**src/rtl/disp_arbiter.sv**
```systemverilog
`default_nettype none
// +----------------------------------------------------------------------------+
// | disp_arbiter                                                               |
// | Round-robin owner arbitration of a 16-bit hex display among 3 requesters.  |
// | Rev 1.0 - initial release                                                  |
// +----------------------------------------------------------------------------+
module disp_arbiter #(
  parameter int unsigned HOLD_MS  = 500,
  parameter logic [15:0] IDLE_DAT = 16'h0000
) (
  input  logic        clk,
  input  logic        rst,
  input  logic        ce1ms,
  input  logic [2:0]  req,
  input  logic [15:0] dat0,
  input  logic [15:0] dat1,
  input  logic [15:0] dat2,
  input  logic [1:0]  pt0,
  input  logic [1:0]  pt1,
  input  logic [1:0]  pt2,
  output logic [2:0]  gnt,
  output logic [15:0] disp_dat,
  output logic [1:0]  disp_sw,
  output logic        busy
);

  localparam logic [0:0]  c_ST_IDLE = 1'b0;
  localparam logic [0:0]  c_ST_OWN  = 1'b1;
  localparam logic [15:0] c_HOLD    = 16'(HOLD_MS);

  logic [0:0]  r_state;
  logic [1:0]  r_last_idx;
  logic [15:0] r_hold_cnt;

  logic [1:0]  w_idx1;
  logic [1:0]  w_idx2;
  logic [1:0]  w_idx3;
  logic [2:0]  w_last_oh;
  logic [2:0]  w_cand;
  logic        w_pick_vld;
  logic [1:0]  w_pick_idx;
  logic        w_own_req;
  logic [15:0] w_own_dat;
  logic [1:0]  w_own_pt;
  logic [15:0] w_pick_dat;
  logic [1:0]  w_pick_pt;

  function automatic logic [1:0] f_inc3(input logic [1:0] i);
    return (i == 2'd2) ? 2'd0 : i + 2'd1;
  endfunction

  function automatic logic [2:0] f_onehot(input logic [1:0] i);
    case (i)
      2'd0:    return 3'b001;
      2'd1:    return 3'b010;
      default: return 3'b100;
    endcase
  endfunction

  // In OWN the current owner (always r_last_idx) is never a handover candidate.
  always_comb begin
    w_idx1    = f_inc3(r_last_idx);
    w_idx2    = f_inc3(w_idx1);
    w_idx3    = f_inc3(w_idx2);
    w_last_oh = f_onehot(r_last_idx);
    w_own_req = |(req & w_last_oh);
    w_cand    = (r_state == c_ST_OWN) ? (req & ~w_last_oh) : req;

    w_pick_vld = 1'b1;
    if (|(w_cand & f_onehot(w_idx1)))
      w_pick_idx = w_idx1;
    else if (|(w_cand & f_onehot(w_idx2)))
      w_pick_idx = w_idx2;
    else if (|(w_cand & f_onehot(w_idx3)))
      w_pick_idx = w_idx3;
    else begin
      w_pick_idx = w_idx1;
      w_pick_vld = 1'b0;
    end
  end

  always_comb begin
    case (r_last_idx)
      2'd0:    begin w_own_dat = dat0; w_own_pt = pt0; end
      2'd1:    begin w_own_dat = dat1; w_own_pt = pt1; end
      default: begin w_own_dat = dat2; w_own_pt = pt2; end
    endcase
    case (w_pick_idx)
      2'd0:    begin w_pick_dat = dat0; w_pick_pt = pt0; end
      2'd1:    begin w_pick_dat = dat1; w_pick_pt = pt1; end
      default: begin w_pick_dat = dat2; w_pick_pt = pt2; end
    endcase
  end

  always_ff @(posedge clk) begin
    if (rst) begin
      r_state    <= c_ST_IDLE;
      r_last_idx <= 2'd2;
      r_hold_cnt <= 16'd0;
      gnt        <= 3'b000;
      busy       <= 1'b0;
      disp_dat   <= IDLE_DAT;
      disp_sw    <= 2'b00;
    end else begin
      case (r_state)
        c_ST_IDLE: begin
          // Data follows the owner from the next edge on; this edge still shows idle.
          disp_dat <= IDLE_DAT;
          disp_sw  <= 2'b00;
          if (w_pick_vld) begin
            r_state    <= c_ST_OWN;
            r_last_idx <= w_pick_idx;
            r_hold_cnt <= 16'd0;
            gnt        <= f_onehot(w_pick_idx);
            busy       <= 1'b1;
          end else begin
            gnt  <= 3'b000;
            busy <= 1'b0;
          end
        end

        default: begin
          if (w_pick_vld && (!w_own_req || (r_hold_cnt == c_HOLD))) begin
            r_last_idx <= w_pick_idx;
            r_hold_cnt <= 16'd0;
            gnt        <= f_onehot(w_pick_idx);
            busy       <= 1'b1;
            disp_dat   <= w_pick_dat;
            disp_sw    <= w_pick_pt;
          end else if (!w_own_req) begin
            r_state    <= c_ST_IDLE;
            r_hold_cnt <= 16'd0;
            gnt        <= 3'b000;
            busy       <= 1'b0;
            disp_dat   <= IDLE_DAT;
            disp_sw    <= 2'b00;
          end else begin
            disp_dat <= w_own_dat;
            disp_sw  <= w_own_pt;
            if (ce1ms && (r_hold_cnt != c_HOLD))
              r_hold_cnt <= r_hold_cnt + 16'd1;
          end
        end
      endcase
    end
  end

endmodule
`default_nettype wire

```
**config.mk**
```make
export PLATFORM = ihp-sg13g2
export DESIGN_NAME = disp_arbiter
export DESIGN_NICKNAME = d
export VERILOG_FILES = /design/src/rtl/disp_arbiter.sv
export SDC_FILE = /design/constraint.sdc
export NUM_CORES = 1
export LEC_CHECK = 0
export BUFFER_PORTS_ARGS = -buffer_cell sg13g2_buf_2
export CORE_MARGIN = 20
export CORE_UTILIZATION = 45
export DETAILED_ROUTE_END_ITERATION = 8
export GPL_TIMING_DRIVEN = 0
export PLACE_DENSITY_LB_ADDON = 0.12
export SYNTH_ARGS = -nofsm -noshare
export SYNTH_HDL_FRONTEND = slang
export SYNTH_SLANG_ARGS = --single-unit
export TNS_END_PERCENT = 100
```
**constraint.sdc**
```tcl
create_clock -name clk -period 1.24 [get_ports clk]
set_input_delay 0.124 -clock clk [delete_from_list [all_inputs] [get_ports clk]]
set_output_delay 0.124 -clock clk [all_outputs]
set_load 0.1 [all_outputs]
```
==> flow_summary.json, run 1 <==
{
  "cts-root-buf": "buf_4",
  "coreArea_um2": 11700,
  "synth-compound-area-share_pct": 17.1,
  "synthSimpleGateAreaFrac_pct": 37.9,
  "pwr_density_cell_nw_per_um2": 455,
  "mostFrequentLayoutCells": "buf_2 (92), buf_1 (50), nand2_1 (48)",
  "violations": "negative setup slack",
  "drc": 0,
  "fin_skew_ns": 0.00652,
  "hold_viol": 0,
  "power.leakage_nw": 273,
  "wl_metal3_mm": 6.38,
  "layout_commonest_cell": "buf_2",
  "antenna_cells": 0,
  "rsz0062_at_grt": "yes",
  "pwr-share-comb_pct": 34.7,
  "min_period_ns": 1.42,
  "port_buffers": 79,
  "setup_tns_ns": -4.97,
  "clockBufferDepth": 2,
  "tightest_slew_ns": 0.263,
  "vias": 3778,
  "dp_slack_ns": -0.571,
  "peakVddDrop_mv": 7.65,
  "hold_path.class": "input port to flop",
  "fin_ws_ns": -0.185,
  "wl_metal4_mm": 1.56,
  "start_util_pct": 47.1,
  "gr-total-overflow": 0,
  "dieArea_um2": 22700,
  "drive_gt1_share_pct": 36.6,
  "worstPathRequired_ns": 1.35,
  "numCtsBuffers": 9,
  "pin_count": 82,
  "synth_comb_area_leader": "simple AND/OR/NAND/NOR gates",
  "wl_per_cell_um": 26.5,
  "clk_latency_ns": 0.24,
  "syn-mean-instance-area_um2": 13.5,
  "drv_slew": 0,
  "critPathKind": "flop to flop",
  "cts.clk_slew.worst_paths_ns": 0.05,
  "cts_sinks": 41,
  "internal_power_mw": 2.77,
  "yosys-mux-area-fraction_pct": 1.35,
  "critPathLaunchType": "flop",
  "drt-metal2-wl_mm": 8.41,
  "dp_hpwl_mm": 11.2,
  "nWellTaps": 0,
  "synth_ff_type": "dfrbpq_1",
  "fanout_violations": 0,
  "yosys_warnings": 1,
  "die_w_um": 151,
  "cts.htree.levels": 3,
  "clkPwrFrac_pct": 16.3,
  "crit_arrival_ns": 1.53,
  "synth_area_um2": 5510,
  "seq_area_frac_synth_pct": 36.5,
  "cts_tree": "done",
  "status": "finished with violations",
  "via_per_inst": 6.11,
  "grt_antenna_before_repair": 0,
  "max_freq_mhz": 702,
  "slew_headroom_pct": 89.5,
  "grt_max_degree": 9,
  "power_frac_seq_pct": 49.0,
  "ys_seq_elements": 41,
  "drtAntennaViolNets": 0,
  "syn_inst": 409,
  "endpoint_kind": "flop",
  "period_share_pct": 115,
  "area_delta_synth_final_pct": 53.1,
  "drt_first_pass_iters": 4,
  "synth-xor-area-share_pct": 0.264,
  "placed_area_um2": 6760,
  "grt_use_total_pct": 9.34,
  "grt_first_pass_wirelength_mm": 23.6,
  "worstPathMaxFanout": 8,
  "setup_violations": 40,
  "drv_cap": 0,
  "switching_power_mw": 1.07,
  "rows": 28,
  "drt_wl_total_mm": 16.4,
  "power_mw": 3.83,
  "dr.first_iter.drc_count": 292,
  "grt_pass1_vias": 3597,
  "final_nets": 673,
  "gp_congestion": 0.471,
  "p_sw_share_pct": 27.8,
  "die_h_um": 151,
  "synth_cell_type_count": 33,
  "fin_area_um2": 8430
}
[cell families (layout without fill, tap and decap cells)]
kind of cell | Yosys count | in the layout
xor+xnor | 1 | 1
simple gates | 215 | 215
compound gates | 102 | 102
buf+inv | 45 | 214
flops | 41 | 41
other cells | 1 | 41
mux | 4 | 4
[flip-flops by register name, indices dropped and copies added, names as in the netlist]
| name | flops |
|---|---|
| r_state | 1 |
| busy | 1 |
| disp_dat | 16 |
| r_hold_cnt | 16 |
| disp_sw | 2 |
| r_last_idx | 2 |
| gnt | 3 |
[path summary, 6_finish.rpt]
| kind | from | to | slack, ns | cells past startpoint |
|---|---|---|---|---|
| hold / removal | rst | r_hold_cnt[13] | 0.16 | 4 |
| setup / recovery | r_last_idx[0] | r_hold_cnt[5] | -0.18 | 11 |
| setup reg to reg | r_last_idx[0] | r_hold_cnt[5] | -0.18 | 11 |
| hold reg to reg | gnt[1] | gnt[1] | 0.30 | 2 |
[worst max-delay path: stages (launching register included)]
cell and delay (ns):
dfrbpq_1 0.20, buf_8 0.08, mux2_1 0.16, nor4_2 0.12
buf_2 0.12, nor4_2 0.05, nor3_2 0.15, buf_8 0.13
buf_16 0.07, buf_16 0.07, o21ai_1 0.06, a21oi_1 0.08
[cell type report]
class	instances	area, µm²
Clock inverter	7	38.1
Multi-Input combinational cell	322	3440
Buffer	29	548
Sequential cell	41	2030
Clock buffer	9	131
Inverter	11	65.3
Tie cell	41	298
Fill cell	559	3260
Timing Repair Buffer	158	1880
[power by group through the flow]
stage	combinational, mW	clock [mW]	sequential [mW]
detailed placement	0.878	0	1.89
finish	1.33	0.625	1.88
global placement	0.817	0	1.89
global route	1.40	0.703	1.88
floorplan	0.421	0	2.07
CTS	1.15	0.645	1.87
[metal layers]
metal / global-route usage [%] / vias to the layer above / part of all wire [%]
Metal1: - / 1843 / -
Metal5: 0 / - / 0.098
Metal2: 25.0 / 1689 / 51
Metal4: 0.495 / 4 / 9.5
Metal3: 13.3 / 242 / 39
[synth_stat cells, drive strengths merged, types with 6 or more instances]
library cell	instances	area share (%)
nor2b	6	0.99
or2	8	1.3
buf	34	5.8
nor3	21	3.6
and2	22	3.6
nand2b	19	3.1
nand3	27	4.4
or3	13	3.0
a21oi	59	9.8
and4	20	5.3
nor4	6	2.0
inv	11	1.1
nand2	52	6.9
dfrbpq	41	36
o21ai	40	6.6
nor2	12	1.6
[stage by stage]
stage               hold slack (ns)  std cells  util, %
floorplan                     0.297        449        -
global placement              0.292        528     55.8
detailed placement            0.293        561     57.8
CTS                           0.103        602     67.9
global route                  0.150        618     72.1
finish                        0.164        618     72.1
[timing repair]
item,4_1_cts,5_1_grt
hold buffers,0,0
setup buffers,32,17
pin swaps,26,48
hold endpoints to repair,0,0
endpoints found under the setup margin,38,39
resized for setup,134,57
No activity file was read; power rests on OpenSTA's default activity.
==> run 2, diff against run 1 <==
Settings changed: GPL_TIMING_DRIVEN 0 to 1.
==> run 2 against run 1 <==
  * The flow still finishes with violations (negative setup slack)
  * Maximum frequency grew 8.9%
  * Sequential power barely moved
  * Wire length decreased by 14%
  * Total power decreased by 7.5%
  * Highest routed layer is now Metal4
==> flow_summary.json, run 2 (synthesis gave the netlist of run 1 again) <==
{
  "cts.clk_slew.worst_paths_ns": 0.05,
  "nFillCells": 623,
  "drtAntennaViolNets": 0,
  "coreArea_um2": 11700,
  "dp_hpwl_mm": 10.8,
  "peakVddDrop_mv": 4.04,
  "drt_first_pass_iters": 4,
  "pwr_density_cell_nw_per_um2": 455,
  "min_period_ns": 1.31,
  "worstPathRequired_ns": 1.35,
  "pin_count": 82,
  "clockBufferDepth": 2,
  "critPathKind": "flop to flop",
  "grt_use_total_pct": 8.23,
  "fin_skew_ns": 0.00546,
  "endpoint_kind": "flop",
  "period_share_pct": 106,
  "hold_path.class": "input port to flop",
  "port_buffers": 81,
  "setup_violations": 35,
  "cts_sinks": 41,
  "fin_cells": 610,
  "cts.htree.levels": 3,
  "mostFrequentLayoutCells": "buf_2 (90), buf_1 (65), nand2_1 (48)",
  "holdWs_ns": 0.128,
  "nWellTaps": 0,
  "dp_cells": 582,
  "switching_power_mw": 0.950,
  "antenna_cells": 0,
  "fin_ws_ns": -0.0685,
  "cp_top_family": "simple AND/OR/NAND/NOR gates",
  "crit_arrival_ns": 1.42,
  "grt_pass1_vias": 3356,
  "cpPeakStageDelay_ns": 0.19,
  "grt_first_pass_wirelength_mm": 21.2,
  "cts_tree": "done",
  "die_h_um": 151,
  "drt-metal2-wl_mm": 7.64,
  "wl_per_cell_um": 23.1,
  "hold_buffers": 0,
  "numCtsBuffers": 9,
  "p_sw_share_pct": 26.8,
  "gr-total-overflow": 0,
  "rows": 28,
  "clkPwrFrac_pct": 17.6,
  "gp_congestion": 0.478,
  "wl_metal3_mm": 5.83,
  "drc": 0,
  "die_w_um": 151,
  "largestRegisters": "disp_dat: 16 flops, r_hold_cnt: 16 flops, gnt: 3 flops",
  "crit_buf_inv": 3,
  "cp_slowest_cell": "dfrbpq_1",
  "critPathLaunchType": "flop",
  "slew_headroom_pct": 90.5,
  "dieArea_um2": 22700,
  "internal_power_mw": 2.59,
  "pwr-share-comb_pct": 29.4,
  "power.leakage_nw": 291,
  "tightest_slew_ns": 0.239,
  "dp_slack_ns": -0.113,
  "worstPathMaxFanout": 8,
  "final_nets": 665,
  "status": "finished with violations",
  "drv_slew": 0,
  "wl_metal4_um": 605,
  "dr.first_iter.drc_count": 292,
  "top_layer_used": "Metal4",
  "drv_cap": 0,
  "hold_viol": 0,
  "start_util_pct": 47.1,
  "cts-root-buf": "buf_4",
  "path_cells": "nor4_2 -> and3_1 -> buf_1 -> nand2_2 -> a21oi_2 -> buf_8 -> buf_16 -> and4_1 -> nor3_2",
  "clk_latency_ns": 0.23,
  "power_frac_seq_pct": 53.0,
  "max_freq_mhz": 764,
  "grt_antenna_before_repair": 0,
  "drive_gt1_share_pct": 28.9,
  "layout_commonest_cell": "buf_2",
  "vias": 3499,
  "violations": "negative setup slack",
  "fanout_violations": 0,
  "area_delta_synth_final_pct": 41.5,
  "drt_wl_total_mm": 14.1,
  "rsz0062_at_grt": "yes",
  "via_per_inst": 5.74,
  "grt_max_degree": 9
}
-- run 2: changes by cell type in the layout (fill, tap and decap cells not counted), moves of 4 or more --
cell | before | now
buf_1 | 50 | 65
buf_8 | 30 | 15
a21oi_1 | 32 | 44
a21oi_2 | 27 | 15
nor3_1 | 1 | 8
nor3_2 | 20 | 13
buf_16 | 10 | 5
dfrbpq_1 | 31 | 35
dfrbpq_2 | 10 | 6
-- run 2: what timing repair did --
action                     4_1_cts  5_1_grt
setup endpoints to repair       33       40
resized for setup               34       31
setup buffers                   12        6
pin swaps                       30       23
cloned                           0        0
-- run 2: metal layers --
metal	up-vias	GRT usage, %
Metal1	1821	-
Metal2	1573	22.4
Metal3	105	11.8
Metal4	0	0
Metal5	-	0
-- run 2: worst reg2reg max path, delay by kind of cell, from the launching register on --
family	cells	stage delay (ns)
buffers and inverters	3	0.31
AOI/OAI and AO/OA	1	0.10
and+or+nand+nor	5	0.61
DFF	1	0.19
-- run 2: worst paths after layout --
| path | startpoint | to | slack (ns) | cells past startpoint |
|---|---|---|---|---|
| setup / recovery | r_hold_cnt[15] | disp_dat[4] | -0.07 | 9 |
| hold / removal | rst | r_hold_cnt[1] | 0.13 | 4 |
| hold reg to reg | gnt[0] | gnt[0] | 0.31 | 2 |
| setup reg to reg | r_hold_cnt[15] | disp_dat[4] | -0.07 | 9 |
-- run 2: area by class of cell --
cell class	count	area, µm²	share of cell area (%)
Multi-Input combinational cell	322	3310	42.5
Sequential cell	41	2020	25.9
Timing Repair Buffer	179	1930	24.7
Tie cell	41	298	3.82
Clock buffer	9	131	1.68
Inverter	11	65.3	0.838
Clock inverter	7	38.1	0.489
-- run 2: per-stage QoR --
step | power [mW] | instance area [µm²] | TNS, ns | utilization [%]
CTS | 3.48 | 7540 | -0.429 | 64.6
finish | 3.54 | 7790 | -1.57 | 66.7
floorplan | 2.49 | 5800 | -0.0292 | -
detailed placement | 2.81 | 7070 | -1.83 | 60.5
global placement | 2.80 | 7070 | -0.933 | 60.5
global route | 3.69 | 7790 | -3.63 | 66.7
-- run 2: power groups by stage --
stage	registers (mW)	logic [mW]	clock network [mW]
after floorplan	2.07	0.421	0
after global placement	1.90	0.899	0
after detailed placement	1.90	0.910	0
after CTS	1.88	0.956	0.642
after global routing	1.88	1.11	0.696
final	1.88	1.04	0.623
==> run 3, diff against run 2 <==
Settings changed: RECOVER_POWER set to 25.
==> run 3 against run 2 <==
  * The run still ends with negative setup slack unresolved
  * Wire length down 0.11%
  * Sequential cell count unchanged
  * Global-route usage unchanged
  * Core utilization down 0.093 points
  * Sequential share of layout area about the same
  * Count of clock-buffer cells in the layout unchanged
  * Non-clock buffer count unchanged
  * Total power about the same
  * Combinational power about the same
  * Hold slack better by 0.0011 ns
  * Highest routed layer unchanged
  * First-iteration DRC count down 0.34%
  * Clock skew about the same
==> flow_summary.json, run 3 (synthesis gave the netlist of run 1 again) <==
{
  "worstPathMaxFanout": 8,
  "final_nets": 665,
  "vias": 3506,
  "antenna_cells": 0,
  "critPathKind": "flop to flop",
  "wl_metal4_um": 661,
  "pin_count": 82,
  "fin_ws_ns": -0.0689,
  "start_util_pct": 47.1,
  "peakVddDrop_mv": 5.52,
  "layout_commonest_cell": "buf_2",
  "mostFrequentLayoutCells": "buf_2 (84), buf_1 (71), nand2_1 (48)",
  "dp_cells": 582,
  "wl_metal3_mm": 5.83,
  "drt_first_pass_iters": 4,
  "crit_arrival_ns": 1.42,
  "cts_sinks": 41,
  "coreArea_um2": 11700,
  "area_delta_synth_final_pct": 41.3,
  "drv_slew": 0,
  "hold_viol": 0,
  "period_share_pct": 106,
  "min_period_ns": 1.31,
  "setup_violations": 35,
  "cts-root-buf": "buf_4",
  "gr-total-overflow": 0,
  "fin_cells": 610,
  "die_h_um": 151,
  "endpoint_kind": "flop",
  "setup_tns_ns": -1.58,
  "grt_max_degree": 9,
  "min_path_cells": 4,
  "dr.first_iter.drc_count": 291,
  "worstPathRequired_ns": 1.35,
  "tightest_slew_ns": 0.423,
  "reg2reg_depth": 9,
  "clockBufferDepth": 2,
  "drc": 0,
  "grt_pass1_vias": 3356,
  "die_w_um": 151,
  "post-route-util_pct": 66.6,
  "dieArea_um2": 22700,
  "rows": 28,
  "cts_tree": "done",
  "rsz0062_at_grt": "yes",
  "drv_cap": 0,
  "drtAntennaViolNets": 0,
  "violations": "negative setup slack",
  "pwr_density_cell_nw_per_um2": 455,
  "max_freq_mhz": 764,
  "via_per_inst": 5.75,
  "drt_wl_total_mm": 14.1,
  "clk_latency_ns": 0.23,
  "largestRegisters": "disp_dat: 16 flops, r_hold_cnt: 16 flops, gnt: 3 flops",
  "grt_first_pass_wirelength_mm": 21.2,
  "wl_per_cell_um": 23.1,
  "fin_skew_ns": 0.00578,
  "cts.htree.levels": 3,
  "drive_gt1_share_pct": 27.9,
  "slew_headroom_pct": 83.1,
  "fanout_violations": 0,
  "grt_antenna_before_repair": 0,
  "dp_hpwl_mm": 10.8,
  "status": "finished with violations",
  "drt-metal2-wl_mm": 7.57,
  "port_buffers": 81,
  "hold_buffers": 0,
  "cts.clk_slew.worst_paths_ns": 0.05,
  "numCtsBuffers": 9,
  "nWellTaps": 0,
  "hold_path.class": "input port to flop",
  "power.leakage_nw": 292,
  "critPathLaunchType": "flop",
  "grt_use_total_pct": 8.23,
  "gp_congestion": 0.478
}
==> run 3: cell type report <==
| class | count | area, µm² |
|---|---|---|
| multi-input combinational | 322 | 3310 |
| fill | 625 | 3900 |
| tie | 41 | 298 |
| sequential | 41 | 2020 |
| clock inverter | 7 | 38.1 |
| timing repair buffer | 179 | 1920 |
| inverter | 11 | 65.3 |
| clock buffer | 9 | 131 |
==> run 3: where the power goes <==
part	internal (mW)	switching, mW
Clock	0.284	0.338
Combinational	0.445	0.593
Sequential	1.86	0.0179
==> run 3: what timing repair did <==
action                     4_1_cts  5_1_grt
setup buffers                   12        6
pin swaps                       30       23
resized for setup               34       31
setup endpoints to repair       33       40
==> run 3: path summary, 6_finish.rpt <==
path | slack (ns) | to | start
hold reg to reg | 0.31 | gnt[0] | gnt[0]
hold / removal | 0.13 | r_hold_cnt[1] | rst
setup reg to reg | -0.07 | disp_dat[4] | r_hold_cnt[15]
setup / recovery | -0.07 | disp_dat[4] | r_hold_cnt[15]
==> run 3: routing by layer <==
metal	share of wire [%]	global-route usage (%)	vias up
Metal1	-	-	1821
Metal2	54	22.4	1572
Metal4	4.7	0	0
Metal5	0	0	-
Metal3	41	11.8	113
==> run 3: stage by stage <==
stage | setup slack [ns] | power (mW) | hold WS [ns] | area (µm²)
detailed placement | -0.113 | 2.81 | 0.298 | 7070
global route | -0.153 | 3.69 | 0.128 | 7780
floorplan | -0.0278 | 2.49 | 0.297 | 5800
global placement | -0.0864 | 2.80 | 0.287 | 7070
finish | -0.0689 | 3.54 | 0.129 | 7780
CTS | -0.0539 | 3.48 | 0.114 | 7540
==> run 3: worst max-delay path, stage by stage, from the launching register on <==
cell	delay [ns]
dfrbpq_1	0.19
nor4_2	0.18
and3_1	0.18
buf_1	0.09
nand2_2	0.06
a21oi_2	0.10
buf_8	0.13
buf_16	0.08
and4_1	0.15
nor3_2	0.04
